$ cat src/rtl/mem_access_ctrl_pkg.sv
// Shared definitions for the MEM-stage data-memory access controller:
// funct3 access-size codes, controller state encoding and the size-mask helper.
package mem_access_ctrl_pkg;

  localparam logic [2:0] F3_B  = 3'b000;
  localparam logic [2:0] F3_H  = 3'b001;
  localparam logic [2:0] F3_W  = 3'b010;
  localparam logic [2:0] F3_BU = 3'b100;
  localparam logic [2:0] F3_HU = 3'b101;

  typedef enum logic [2:0] {
    IDLE  = 3'd0,
    REQ0  = 3'd1,
    WAIT0 = 3'd2,
    REQ1  = 3'd3,
    WAIT1 = 3'd4,
    DONE  = 3'd5,
    ERR   = 3'd6
  } state_e;

  // Reserved funct3 encodings fall through to a full-word mask.
  function automatic logic [3:0] size_mask(input logic [2:0] f3);
    case (f3)
      F3_B, F3_BU: return 4'b0001;
      F3_H, F3_HU: return 4'b0011;
      default:     return 4'b1111;
    endcase
  endfunction

endpackage

$ cat src/rtl/mem_access_ctrl_load_merge_extend.sv
// Combines up to two aligned read beats into one load result and applies
// funct3 sign/zero extension; shared with the cache refill path.
module load_merge_extend
  import mem_access_ctrl_pkg::*;
(
  input  logic [31:0] Beat0Data,
  input  logic [31:0] Beat1Data,
  input  logic [1:0]  Offset,
  input  logic [2:0]  Funct3,
  output logic [31:0] Result
);

  logic [31:0] w_lo;

  always_comb begin
    w_lo = 32'({Beat1Data, Beat0Data} >> {Offset, 3'b000});
    case (Funct3)
      F3_B:    Result = {{24{w_lo[7]}}, w_lo[7:0]};
      F3_H:    Result = {{16{w_lo[15]}}, w_lo[15:0]};
      F3_BU:   Result = {24'd0, w_lo[7:0]};
      F3_HU:   Result = {16'd0, w_lo[15:0]};
      default: Result = w_lo;
    endcase
  end

endmodule

$ cat src/rtl/mem_access_ctrl.sv
// Sequences MEM-stage loads/stores onto a valid/ready data bus, splitting
// misaligned accesses into two aligned word beats and stalling until done.
module mem_access_ctrl
  import mem_access_ctrl_pkg::*;
#(
  parameter int unsigned SPLIT_EN = 1,
  parameter int unsigned ADDR_W   = 32
) (
  input  logic              CLK,
  input  logic              RESETn,
  input  logic              ReqValid,
  input  logic              ReqWrite,
  input  logic [2:0]        ReqFunct3,
  input  logic [ADDR_W-1:0] ReqAddr,
  input  logic [31:0]       ReqWData,
  output logic              StallM,
  output logic              RespValid,
  output logic [31:0]       RespData,
  output logic              MisalignErr,
  output logic              MemReqValid,
  input  logic              MemReqReady,
  output logic [ADDR_W-1:0] MemAddr,
  output logic              MemWrite,
  output logic [3:0]        MemByteEn,
  output logic [31:0]       MemWData,
  input  logic              MemRespValid,
  input  logic [31:0]       MemRData
);

  state_e              r_state;
  logic                r_write;
  logic [2:0]          r_funct3;
  logic [1:0]          r_off;
  logic                r_split;
  logic [3:0]          r_be_hi;
  logic [31:0]         r_wdata_hi;
  logic [31:0]         r_beat0;
  logic                r_resp_valid;
  logic [31:0]         r_resp_data;
  logic                r_misalign;
  logic                r_mem_req_valid;
  logic [ADDR_W-1:0]   r_mem_addr;
  logic                r_mem_write;
  logic [3:0]          r_mem_be;
  logic [31:0]         r_mem_wdata;

  logic [7:0]          w_mask8;
  logic [63:0]         w_wdata64;
  logic                w_split;
  logic [31:0]         w_beat0;
  logic [31:0]         w_beat1;
  logic [31:0]         w_merged;

  always_comb begin
    w_mask8   = {4'b0000, size_mask(ReqFunct3)} << ReqAddr[1:0];
    w_split   = |w_mask8[7:4];
    w_wdata64 = {32'd0, ReqWData} << {ReqAddr[1:0], 3'b000};
    // The live bus word is merged in the same cycle it is captured so the
    // result can be registered on the transition into DONE.
    w_beat0   = (r_state == WAIT0) ? MemRData : r_beat0;
    w_beat1   = (r_state == WAIT1) ? MemRData : '0;
  end

  load_merge_extend u_merge (
    .Beat0Data (w_beat0),
    .Beat1Data (w_beat1),
    .Offset    (r_off),
    .Funct3    (r_funct3),
    .Result    (w_merged)
  );

  always_ff @(posedge CLK or negedge RESETn) begin
    if (!RESETn) begin
      r_state         <= IDLE;
      r_write         <= 1'b0;
      r_funct3        <= '0;
      r_off           <= '0;
      r_split         <= 1'b0;
      r_be_hi         <= '0;
      r_wdata_hi      <= '0;
      r_beat0         <= '0;
      r_resp_valid    <= 1'b0;
      r_resp_data     <= '0;
      r_misalign      <= 1'b0;
      r_mem_req_valid <= 1'b0;
      r_mem_addr      <= '0;
      r_mem_write     <= 1'b0;
      r_mem_be        <= '0;
      r_mem_wdata     <= '0;
    end else begin
      r_resp_valid <= 1'b0;
      r_misalign   <= 1'b0;
      case (r_state)
        IDLE: begin
          if (ReqValid) begin
            r_write    <= ReqWrite;
            r_funct3   <= ReqFunct3;
            r_off      <= ReqAddr[1:0];
            r_split    <= w_split;
            r_be_hi    <= ReqWrite ? w_mask8[7:4] : 4'b1111;
            r_wdata_hi <= ReqWrite ? w_wdata64[63:32] : '0;
            r_beat0    <= '0;
            if (SPLIT_EN == 0 && w_split) begin
              r_misalign <= 1'b1;
              r_state    <= ERR;
            end else begin
              r_mem_req_valid <= 1'b1;
              r_mem_addr      <= {ReqAddr[ADDR_W-1:2], 2'b00};
              r_mem_write     <= ReqWrite;
              r_mem_be        <= ReqWrite ? w_mask8[3:0] : 4'b1111;
              r_mem_wdata     <= ReqWrite ? w_wdata64[31:0] : '0;
              r_state         <= REQ0;
            end
          end
        end
        REQ0, REQ1: begin
          if (MemReqReady) begin
            r_mem_req_valid <= 1'b0;
            r_state         <= (r_state == REQ0) ? WAIT0 : WAIT1;
          end
        end
        WAIT0, WAIT1: begin
          if (MemRespValid) begin
            r_beat0 <= w_beat0;
            if (r_state == WAIT0 && r_split) begin
              r_mem_req_valid <= 1'b1;
              r_mem_addr      <= r_mem_addr + ADDR_W'(4);
              r_mem_be        <= r_be_hi;
              r_mem_wdata     <= r_wdata_hi;
              r_state         <= REQ1;
            end else begin
              r_resp_valid <= 1'b1;
              r_resp_data  <= r_write ? '0 : w_merged;
              r_state      <= DONE;
            end
          end
        end
        DONE: begin
          r_resp_data <= '0;
          r_state     <= IDLE;
        end
        default: r_state <= IDLE;
      endcase
    end
  end

  assign StallM      = RESETn & (((r_state == IDLE) & ReqValid) |
                                 (r_state == REQ0) | (r_state == WAIT0) |
                                 (r_state == REQ1) | (r_state == WAIT1));
  assign RespValid   = r_resp_valid;
  assign RespData    = r_resp_data;
  assign MisalignErr = r_misalign;
  assign MemReqValid = r_mem_req_valid;
  assign MemAddr     = r_mem_addr;
  assign MemWrite    = r_mem_write;
  assign MemByteEn   = r_mem_be;
  assign MemWData    = r_mem_wdata;

endmodule

$ cat config.mk
export PLATFORM = ihp-sg13g2
export DESIGN_NAME = mem_access_ctrl
export DESIGN_NICKNAME = d
export VERILOG_FILES = /design/src/rtl/mem_access_ctrl_pkg.sv /design/src/rtl/mem_access_ctrl_load_merge_extend.sv /design/src/rtl/mem_access_ctrl.sv
export SDC_FILE = /design/constraint.sdc
export NUM_CORES = 1
export LEC_CHECK = 0
export BUFFER_PORTS_ARGS = -buffer_cell sg13g2_buf_2
export CORE_UTILIZATION = 52
export CTS_CLUSTER_DIAMETER = 120
export DETAILED_ROUTE_END_ITERATION = 16
export PLACE_DENSITY = 0.78
export RECOVER_POWER = 50
export SLEW_MARGIN = 30
export SYNTH_ARGS = -nofsm -noshare
export SYNTH_HDL_FRONTEND = slang
export SYNTH_HIERARCHICAL = 1
export SYNTH_SLANG_ARGS = --single-unit
export TNS_END_PERCENT = 10
$ cat constraint.sdc
create_clock -name CLK -period 1.62 [get_ports CLK]
set_clock_uncertainty 0.05 [all_clocks]
set_input_delay 0.405 -clock CLK [delete_from_list [all_inputs] [get_ports CLK]]
set_output_delay 0.405 -clock CLK [all_outputs]
set_load 0.005 [all_outputs]
==> impl_results.md, run 1 <==
- Total grt overflow: 0
- Placed Area: 0.02127 mm^2
- Routed wire length: 43590 um
- First-pass GRT wire length: 66920 um
- Worst r2r src: r_state[2]
- Crit path time final: about 1.6 ns
- Tapcells: 0
- PnR Total Power: 0.02026 W
- YS warnings: 4
- CTS max path bufs: 3
- Setup violators final: 0
- Row count: 49
- Die span in x: 224.6 um
- Place WS: -0.04242 ns
- Crit end category: register
- Clock root buffer: buf_8
- Vias: 9846
- Max-fanout violation count: 1
- Most frequent cells in the layout: 215 x buf_1, 189 x buf_2, 177 x o21ai_1
- Die Y: 224.6 um
- Slowest CP cell: dfrbpq_1
- Commonest non-fill, non-tap cell in the layout: buf_1
- Hold_sp: ReqAddr[25]
- Slew @ Worst Pin: 0.3641 ns
- IO Port Bufs: 206
- Max frequency: 0.6361 GHz
- # DRC: 0
- Vias per cell: approximately 6.5
- Cells after synthesis: 1161
- Pwr Density: 887.2 mW/mm^2
- CP startpoint: r_state[2]
- Finished Cell Area: around 0.023 mm^2
- H-tree levels: 5
- CP arrival: 1.77 ns
- Slew Limit Fails: 0
- Final Hold Fails: 0
- WP data required: roughly 1.8 ns
- Max incr delay on CP: 0.19 ns
- Outcome: finished with violations
- Hold WS: around 0.18 ns
- Utilization after layout: 0.6518
- Ports: 210
- Wirelength per Cell: 28.62 um
- Mapped Area: between 0.015 and 0.02 mm^2
- Crit path cell chain: nor2_2 > nand2_2 > buf_1 > buf_4 > buf_2 > mux2_1 > mux4_1 > and2_1 > a21o_1 > nand2_1 > o21ai_1
- Clock-pin transition on the worst setup and hold timing paths: 0.03 ns
- CTS Sinks: 170
- # Max-Cap Violations: 0
- Crit Path Max Fanout: 7
- Final ANT Viol Nets: 0
- Setup CP Type: reg2reg
- Syn avg cell area: about 16 um^2
- Final Worst Setup Slack: 0.04793 ns
- All-Layer GR Usage: 0.1116
- Failing checks: max-fanout violations
- Share of cells above drive strength 1: 0.1819
- Leak pwr: roughly 910 nW
- CTS tree: built
- Die area: 0.05046 mm^2
- Initial DRC count: 580
- Nature of the critical path startpoint: register
- RePlAce Congestion: 0.5568
- Min-Delay Path Class: in2reg
- Pre-antenna DRT Iters: 4
- TritonCTS Buffers: 49
- DP Wirelength: 35060 um
- Vias in the first global route: approximately 9900
- ANT cells: 0
- Initial antenna violation count: 0
- Max rail drop VDD: 15.33 mV
- Fin crit share: 0.9704
- Final #Nets: 1620
- Fill cells: 1773
- CORE AREA: 0.03503 mm^2
- Worst-Skew Late Latency: around 0.37 ns
- Max-slew headroom: 0.8548
- Largest net degree at the start of global routing: 17
- Area growth from synthesis to layout: 22.10%
- Initial core utilization: 0.5338
- Hold buffers post-CTS: 0
[cell type report]
type,count,area (um^2),area share
clock buffer,49,1504,0.06588
clock inverter,10,54.43,0.002384
inverter,63,342.9,0.01502
multi-input combinational,808,8979,0.3933
sequential,170,8328,0.3647
tie,3,21.77,0.0009536
timing repair buffer,420,3602,0.1577
[repair_timing]
action,in CTS,in global routing
resized for setup,3,16
pin swaps,0,2
setup endpoints to repair,13,36
setup buffers,0,4
endpoints found under the hold margin,0,0
[flip-flops by register name, summed over array words and instances, names as in the netlist]
register,flops
RespValid,1
MemByteEn,4
r_wdata_hi,24
r_beat0,32
MemAddr,30
MemWrite,1
RespData,32
r_state,3
MemWData,32
MemReqValid,1
r_funct3,3
r_be_hi,4
r_off,2
r_split,1
[report_power, final]
| group | internal (W) | switching (W) | total [W] |
|---|---|---|---|
| clock network | 0.00295 | 0.00140 | 0.00435 |
| registers | 0.00791 | 0.000789 | 0.00870 |
| logic | 0.00348 | 0.00372 | 0.00721 |
[worst max-delay path, delay by kind of cell (launching register included)]
kind	cells	cell delay, ns
buffers and inverters	3	0.33
muxes	2	0.36
AOI/OAI and AO/OA	2	0.15
and+or+nand+nor	4	0.37
DFF	1	0.19
[per-stage QoR]
step,std cells,setup TNS [ns]
floorplan,1163,0
global placement,1460,0
detailed placement,1460,-0.2345
CTS,1519,-0.4485
global route,1523,-0.3400
finish,1523,0
[worst paths after layout]
| kind | endpoint | slack, ns | cells after the start |
|---|---|---|---|
| max | RespData[19] | 0.05 | 11 |
| min | MemAddr[25] | 0.18 | 3 |
| max reg2reg | RespData[19] | 0.05 | 11 |
| min reg2reg | RespData[7] | 0.23 | 2 |
| max in group asynchronous | RespData[1] | 0.37 | 4 |
| min in group asynchronous | MemAddr[5] | 0.35 | 1 |
[metal layers]
metal	up-vias	global-route usage	routed length, um	share of wire
Metal1	4952	-	-	-
Metal2	4546	0.2767	22430	0.51
Metal3	342	0.1780	19330	0.44
Metal4	6	0.002255	1821	0.042
Metal5	-	0	5	0.00011
(Power assumes the default switching activity.)
==> inputs of run 2 (changes only) <==
- CORE_UTILIZATION: 52 -> 57
- PLACE_DENSITY: 0.78 -> 0.82
- clock period: 1.62 -> 1.5 ns (I/O delays scaled with it)
==> run 2 against run 1 <==
The flow finishes with violations (max-fanout violations, negative setup slack). First-iteration DRC count is 46% higher. Critical path depth is 5 lower. Sequential share of layout area is 1.1 points lower. Global-route usage is 1.7 points higher. Sequential power is 8.3% higher. Non-clock buffer count is 34 higher. Utilization is 8.3 points higher. Final cell count is 2.2% higher. Power is 12% higher. Final area is 3.1% higher. Hold slack worse by 0.031 ns. Setup slack worse by 0.092 ns. Highest routed layer unchanged.
==> impl_results.md, run 2 (synthesis gave the netlist of run 1 again) <==
- Worst hold path depth: 3
- WP data required: 1.07 ns
- Worst r2r src: r_state[0]
- Share of cells above drive strength 1: 0.2351
- R2r endpoint: RespData[28]
- Total grt overflow: 0
- Hold buffers post-CTS: 0
- Flop pwr share: 0.414
- Sw Share: 0.2955
- Vias: 10417
- Final Hold Fails: 0
- Unrepaired setup endpoints after global routing: true
- Hold Crit Endpoint: r_wdata_hi[17]
- Max frequency: 0.6476 GHz
- Hold_sp: ReqWData[25]
- Fin crit share: 1.029
- Tapcells: 0
- Nature of the critical path startpoint: register
- Crit end category: output port
- Leak pwr: 716.9 nW
- Die area: 0.04671 mm^2
- Slew Limit Fails: 0
- Pwr Density: 966.0 mW/mm^2
- Min-Delay Path Class: in2reg
- Outcome: finished with violations
- All-Layer GR Usage: 0.1288
- Setup TNS: -0.05124 ns
- Row count: 47
- CTS max path bufs: 3
- IO Port Bufs: 206
- Clock root buffer: buf_8
- CTS tree: built
- # Max-Cap Violations: 0
- Routed wire length: 47070 um
- Wirelength per Cell: ~30 um
- CP arrival: about 1.1 ns
- Vias in the first global route: 10186
- Psw: 0.006721 W
- Utilization after layout: 0.7344
- Commonest non-fill, non-tap cell in the layout: buf_2
- Initial core utilization: 0.5832
- First-pass GRT wire length: slightly above 70000 um
- Initial DRC count: 844
- Final #Nets: 1654
- Die Y: 216.1 um
- DP Wirelength: 36490 um
- Pint: around 0.016 W
- Most frequent cells in the layout: 242 x buf_2, 177 x o21ai_1, 175 x buf_1
- H-tree levels: 5
- Max incr delay on CP: 0.20 ns
- CORE AREA: 0.03206 mm^2
- RePlAce Congestion: ~0.56
- Final ANT Viol Nets: 0
- Largest net degree at the start of global routing: 17
- Max-slew headroom: 0.8549
- Max rail drop VDD: 19.27 mV
- Failing checks: max-fanout violations, negative setup slack
- CTS Sinks: 170
- Slew @ Worst Pin: ~0.36 ns
- Setup CP Type: reg2out
- Initial antenna violation count: 0
- # DRC: 0
- TritonCTS Buffers: slightly below 50
- Max-fanout violation count: 1
- Slowest CP cell: dfrbpq_2
- Crit Path Max Fanout: 4
- Fill cells: 1395
- Ports: 210
- ANT cells: 0
- FF-to-FF path depth: 10
- Die span in x: 216.1 um
- Vias per cell: 6.690
- Clock-pin transition on the worst setup and hold timing paths: approximately 0.030 ns
- Pre-antenna DRT Iters: 5
- Worst-Skew Late Latency: 0.37 ns
- Most used cell, CP: buf_16
- Crit path cell chain: buf_8 > buf_16 > buf_16 > nor4_2 > nor3_2 > buf_2
- Area growth from synthesis to layout: 25.93%
- Logic pwr share: 0.380
- Clk pwr share: 0.206
- Final Worst Setup Slack: -0.04413 ns
- Reg2Reg Setup Slack: 0 ns
- Setup violators final: 3
- Crit path time final: 1.544 ns
## run 2: worst max-delay path: cells and delay by family, from the launching register on
family                 cells  cell delay (ns)
DFF                        1             0.20
and+or+nand+nor            2             0.23
buffers and inverters      4             0.32
## run 2: power by group through the flow
| stage | Combinational, W | Clock, W | Sequential (W) |
|---|---|---|---|
| 3_5_place_dp | 0.00812 | 0 | 0.00944 |
| 2_1_floorplan | 0.00534 | 0 | 0.00917 |
| 5_1_grt | 0.00931 | 0.00490 | 0.00955 |
| 3_3_place_gp | 0.00792 | 0 | 0.00938 |
| 6_report | 0.00864 | 0.00469 | 0.00942 |
| 4_1_cts | 0.00829 | 0.00471 | 0.00941 |
## run 2: worst max-delay path by stage
stage                             from           end  slack [ns]  cells after the start
after floorplan             r_state[2]  RespData[16]       -0.04                     12
after global placement    MemRespValid   r_beat0[27]       -0.02                      8
after detailed placement    r_state[0]   RespData[9]       -0.04                      9
after CTS                   r_state[2]        StallM       -0.05                      5
after global routing        r_state[0]        StallM       -0.11                      6
final                       r_state[0]        StallM       -0.04                      6
## run 2: per-layer routing
| metal | wire [um] | GRT usage |
|---|---|---|
| Metal5 | 77 | 0 |
| Metal4 | 3130 | 0.005226 |
| Metal3 | 20010 | 0.1949 |
| Metal2 | 23850 | 0.3303 |
## run 2: timing repair
item | CTS | global route
hold endpoints to repair | 0 | 0
endpoints found under the setup margin | 24 | 67
setup buffers | 3 | 14
pin swaps | 2 | 9
resized for setup | 13 | 33
## run 2: stage by stage
step | hold slack (ns) | cell area [um^2] | total power [W] | cells | setup slack [ns]
after global routing | 0.1237 | 23550 | 0.02376 | 1557 | -0.1091
after detailed placement | 0.2256 | 21660 | 0.01755 | 1481 | -0.04152
after CTS | 0.1234 | 23310 | 0.02240 | 1543 | -0.04556
final | 0.1486 | 23550 | 0.02275 | 1557 | -0.04413
after floorplan | 0.2117 | 18860 | 0.01452 | 1163 | -0.04300
after global placement | 0.2219 | 21650 | 0.01730 | 1480 | -0.02019
## run 2: cell type report
cell class              instances  area, um^2  share of cell area
flip-flops and latches        170        8332              0.3538
clock inverters                10       54.43            0.002312
inverters                      63       342.9             0.01456
repair buffers                454        4273              0.1815
tie cells                       3       21.77           0.0009246
clock buffers                  49        1504             0.06388
multi-input cells             808        9019              0.3830
==> inputs of run 3 (changes only) <==
- ABC_AREA: default -> 1
==> run 3 against run 2 <==
Sequential share of layout area is 0.66 points lower. Clock power about the same. Highest routed layer unchanged. Final cell count is 18% higher. The flow still finishes with violations (max-fanout violations, negative setup slack). Routed wire length increased by 0.25%. Via count rose by 8.5%. Setup slack lost 0.51 ns. Register-to-register slack worse by 0.56 ns. Synthesized cell count up 17%. Count of clock-buffer cells in the layout unchanged. Area after synthesis fell by 2.0%. Critical path depth up 8. Critical path type is now reg2reg. Largest power group unchanged.
==> impl_results.md, run 3 <==
- Wire length on Metal3: 18970 um
- DRT Metal2 WL: 24580 um
- Worst hold path depth: 3
- Die Y: 214.3 um
- Die span in x: 214.3 um
- All-Layer GR Usage: 0.1341
- WL Metal4: around 3600 um
- Initial antenna violation count: 0
- Cells after synthesis: between 1000 and 1500
- Row count: 47
- PnR Total Power: 0.02314 W
- Worst r2r src: MemAddr[2]
- Crit Path Max Fanout: 4
- Area growth from synthesis to layout: 31.13%
- Slew @ Worst Pin: 0.2994 ns
- Total grt overflow: 0
- Largest net degree at the start of global routing: 17
- Slew Limit Fails: 0
- CTS Sinks: 170
- Failing checks: max-fanout violations, negative setup slack
- Unrepaired setup endpoints after global routing: true
- Commonest non-fill, non-tap cell in the layout: buf_1
- R2r endpoint: MemAddr[27]
- Mapped Area: 0.01832 mm^2
- IO Port Bufs: 206
- Placed Area: 0.02220 mm^2
- Final #Nets: 1941
- FF-to-FF path depth: 14
- Leak pwr: approximately 660 nW
- Final Hold Fails: 0
- WP data required: 1.68 ns
- Final ANT Viol Nets: 0
- Die area: between 0.04 and 0.05 mm^2
- Initial DRC count: 797
- Max-fanout violation count: 1
- Hold Crit Endpoint: MemAddr[7]
- Vias: 11304
- Initial core utilization: 0.5774
- Setup CP Type: reg2reg
- Routed wire length: 47190 um
- Finished Cell Area: about 0.024 mm^2
- # Max-Cap Violations: 0
- Place WS: -0.4553 ns
- Pwr Density: about 960 mW/mm^2
- Pre-antenna DRT Iters: 5
- Ports: 210
- CP arrival: 2.24 ns
- Setup violators final: 105
- Worst-Skew Late Latency: 0.38 ns
- YS warnings: 4
- Crit end category: register
- Syn avg cell area: 13.48 um^2
- Clock root buffer: buf_8
- Wirelength per Cell: 25.59 um
- Max rail drop VDD: 26.34 mV
- # DRC: 0
- Reg2Reg Setup Slack: -0.56 ns
- ANT cells: 0
- First-pass GRT wire length: 72220 um
- Share of cells above drive strength 1: 0.2028
- Tapcells: 0
- RePlAce Congestion: 0.5740
- Vias per cell: 6.130
- TritonCTS Buffers: 49
- Max-slew headroom: 0.8806
- Nature of the critical path startpoint: register
- Fin crit share: 1.372
- Hold buffers post-CTS: 0
- Hold_sp: ReqAddr[7]
- Clock-pin transition on the worst setup and hold timing paths: 0.03 ns
- Min-Delay Path Class: in2reg
- H-tree levels: 5
- Max frequency: 0.4859 GHz
- Most frequent cells in the layout: 255 x buf_1, 234 x buf_2, 208 x o21ai_1
- CTS max path bufs: 3
- Hold WS: roughly 0.14 ns
- Outcome: finished with violations
- Crit path time final: between 2 and 2.5 ns
- CORE AREA: around 0.032 mm^2
- DP Wirelength: 37380 um
- Vias in the first global route: 10931
- Final Worst Setup Slack: -0.5579 ns
- CTS tree: built
## run 3: timing repair
action | in CTS | in global routing
resized for setup | 27 | 43
setup endpoints to repair | 125 | 116
setup buffers | 22 | 7
pin swaps | 11 | 27
## run 3: worst max-delay path by stage
stage                     startpoint           to  slack, ns  cells after the start
after global routing      MemAddr[5]  MemAddr[31]      -0.69                     15
after global placement    MemAddr[2]  MemAddr[28]      -0.33                     15
after detailed placement  MemAddr[5]  MemAddr[28]      -0.46                     15
final                     MemAddr[2]  MemAddr[27]      -0.56                     14
after floorplan           MemAddr[2]  MemAddr[31]      -0.56                     15
after CTS                 MemAddr[3]  MemAddr[27]      -0.46                     13
## run 3: stage by stage
| step | util | setup TNS, ns | std cells |
|---|---|---|---|
| 2_1_floorplan | - | -9.791 | 1361 |
| 3_3_place_gp | 0.6998 | -4.777 | 1770 |
| 3_5_place_dp | 0.6998 | -11.28 | 1770 |
| 4_1_cts | 0.7571 | -4.786 | 1851 |
| 5_1_grt | 0.7571 | -24.17 | 1844 |
| 6_report | 0.7571 | -11.38 | 1844 |
## run 3: final cells by class
type,count,area [um^2]
tie,3,21.77
timing repair buffer,528,4841
sequential,170,8339
multi-input combinational,917,8337
inverter,167,921.7
fill,1435,7704
clock buffer,49,1504
clock inverter,10,54.43
## run 3: layer usage
| layer | vias to the layer above | GRT usage | part of all wire |
|---|---|---|---|
| Metal3 | 517 | 0.1932 | 0.40 |
| Metal1 | 5599 | - | - |
| Metal5 | - | 0 | 0.0011 |
| Metal4 | 8 | 0.01532 | 0.076 |
| Metal2 | 5180 | 0.3454 | 0.52 |
## run 3: power breakdown
part / total (W) / internal [W] / switching (W)
Combinational: 0.00920 / 0.00400 / 0.00519
Clock: 0.00467 / 0.00318 / 0.00149
Sequential: 0.00927 / 0.00859 / 0.000674
Total: 0.0231 / 0.0158 / 0.00736
## run 3: critical path: stages, from the launching register on
cell and delay [ns]:
dfrbpq_2 0.19, nand2_2 0.06, nor3_2 0.10, nand4_1 0.18, nor3_2 0.13, buf_1 0.10, nand3_1 0.11, nor3_2 0.14
nand3_1 0.14, nor3_2 0.13, nand4_1 0.13, nor3_2 0.16, xor2_1 0.15, nor2_1 0.05, o21ai_1 0.09
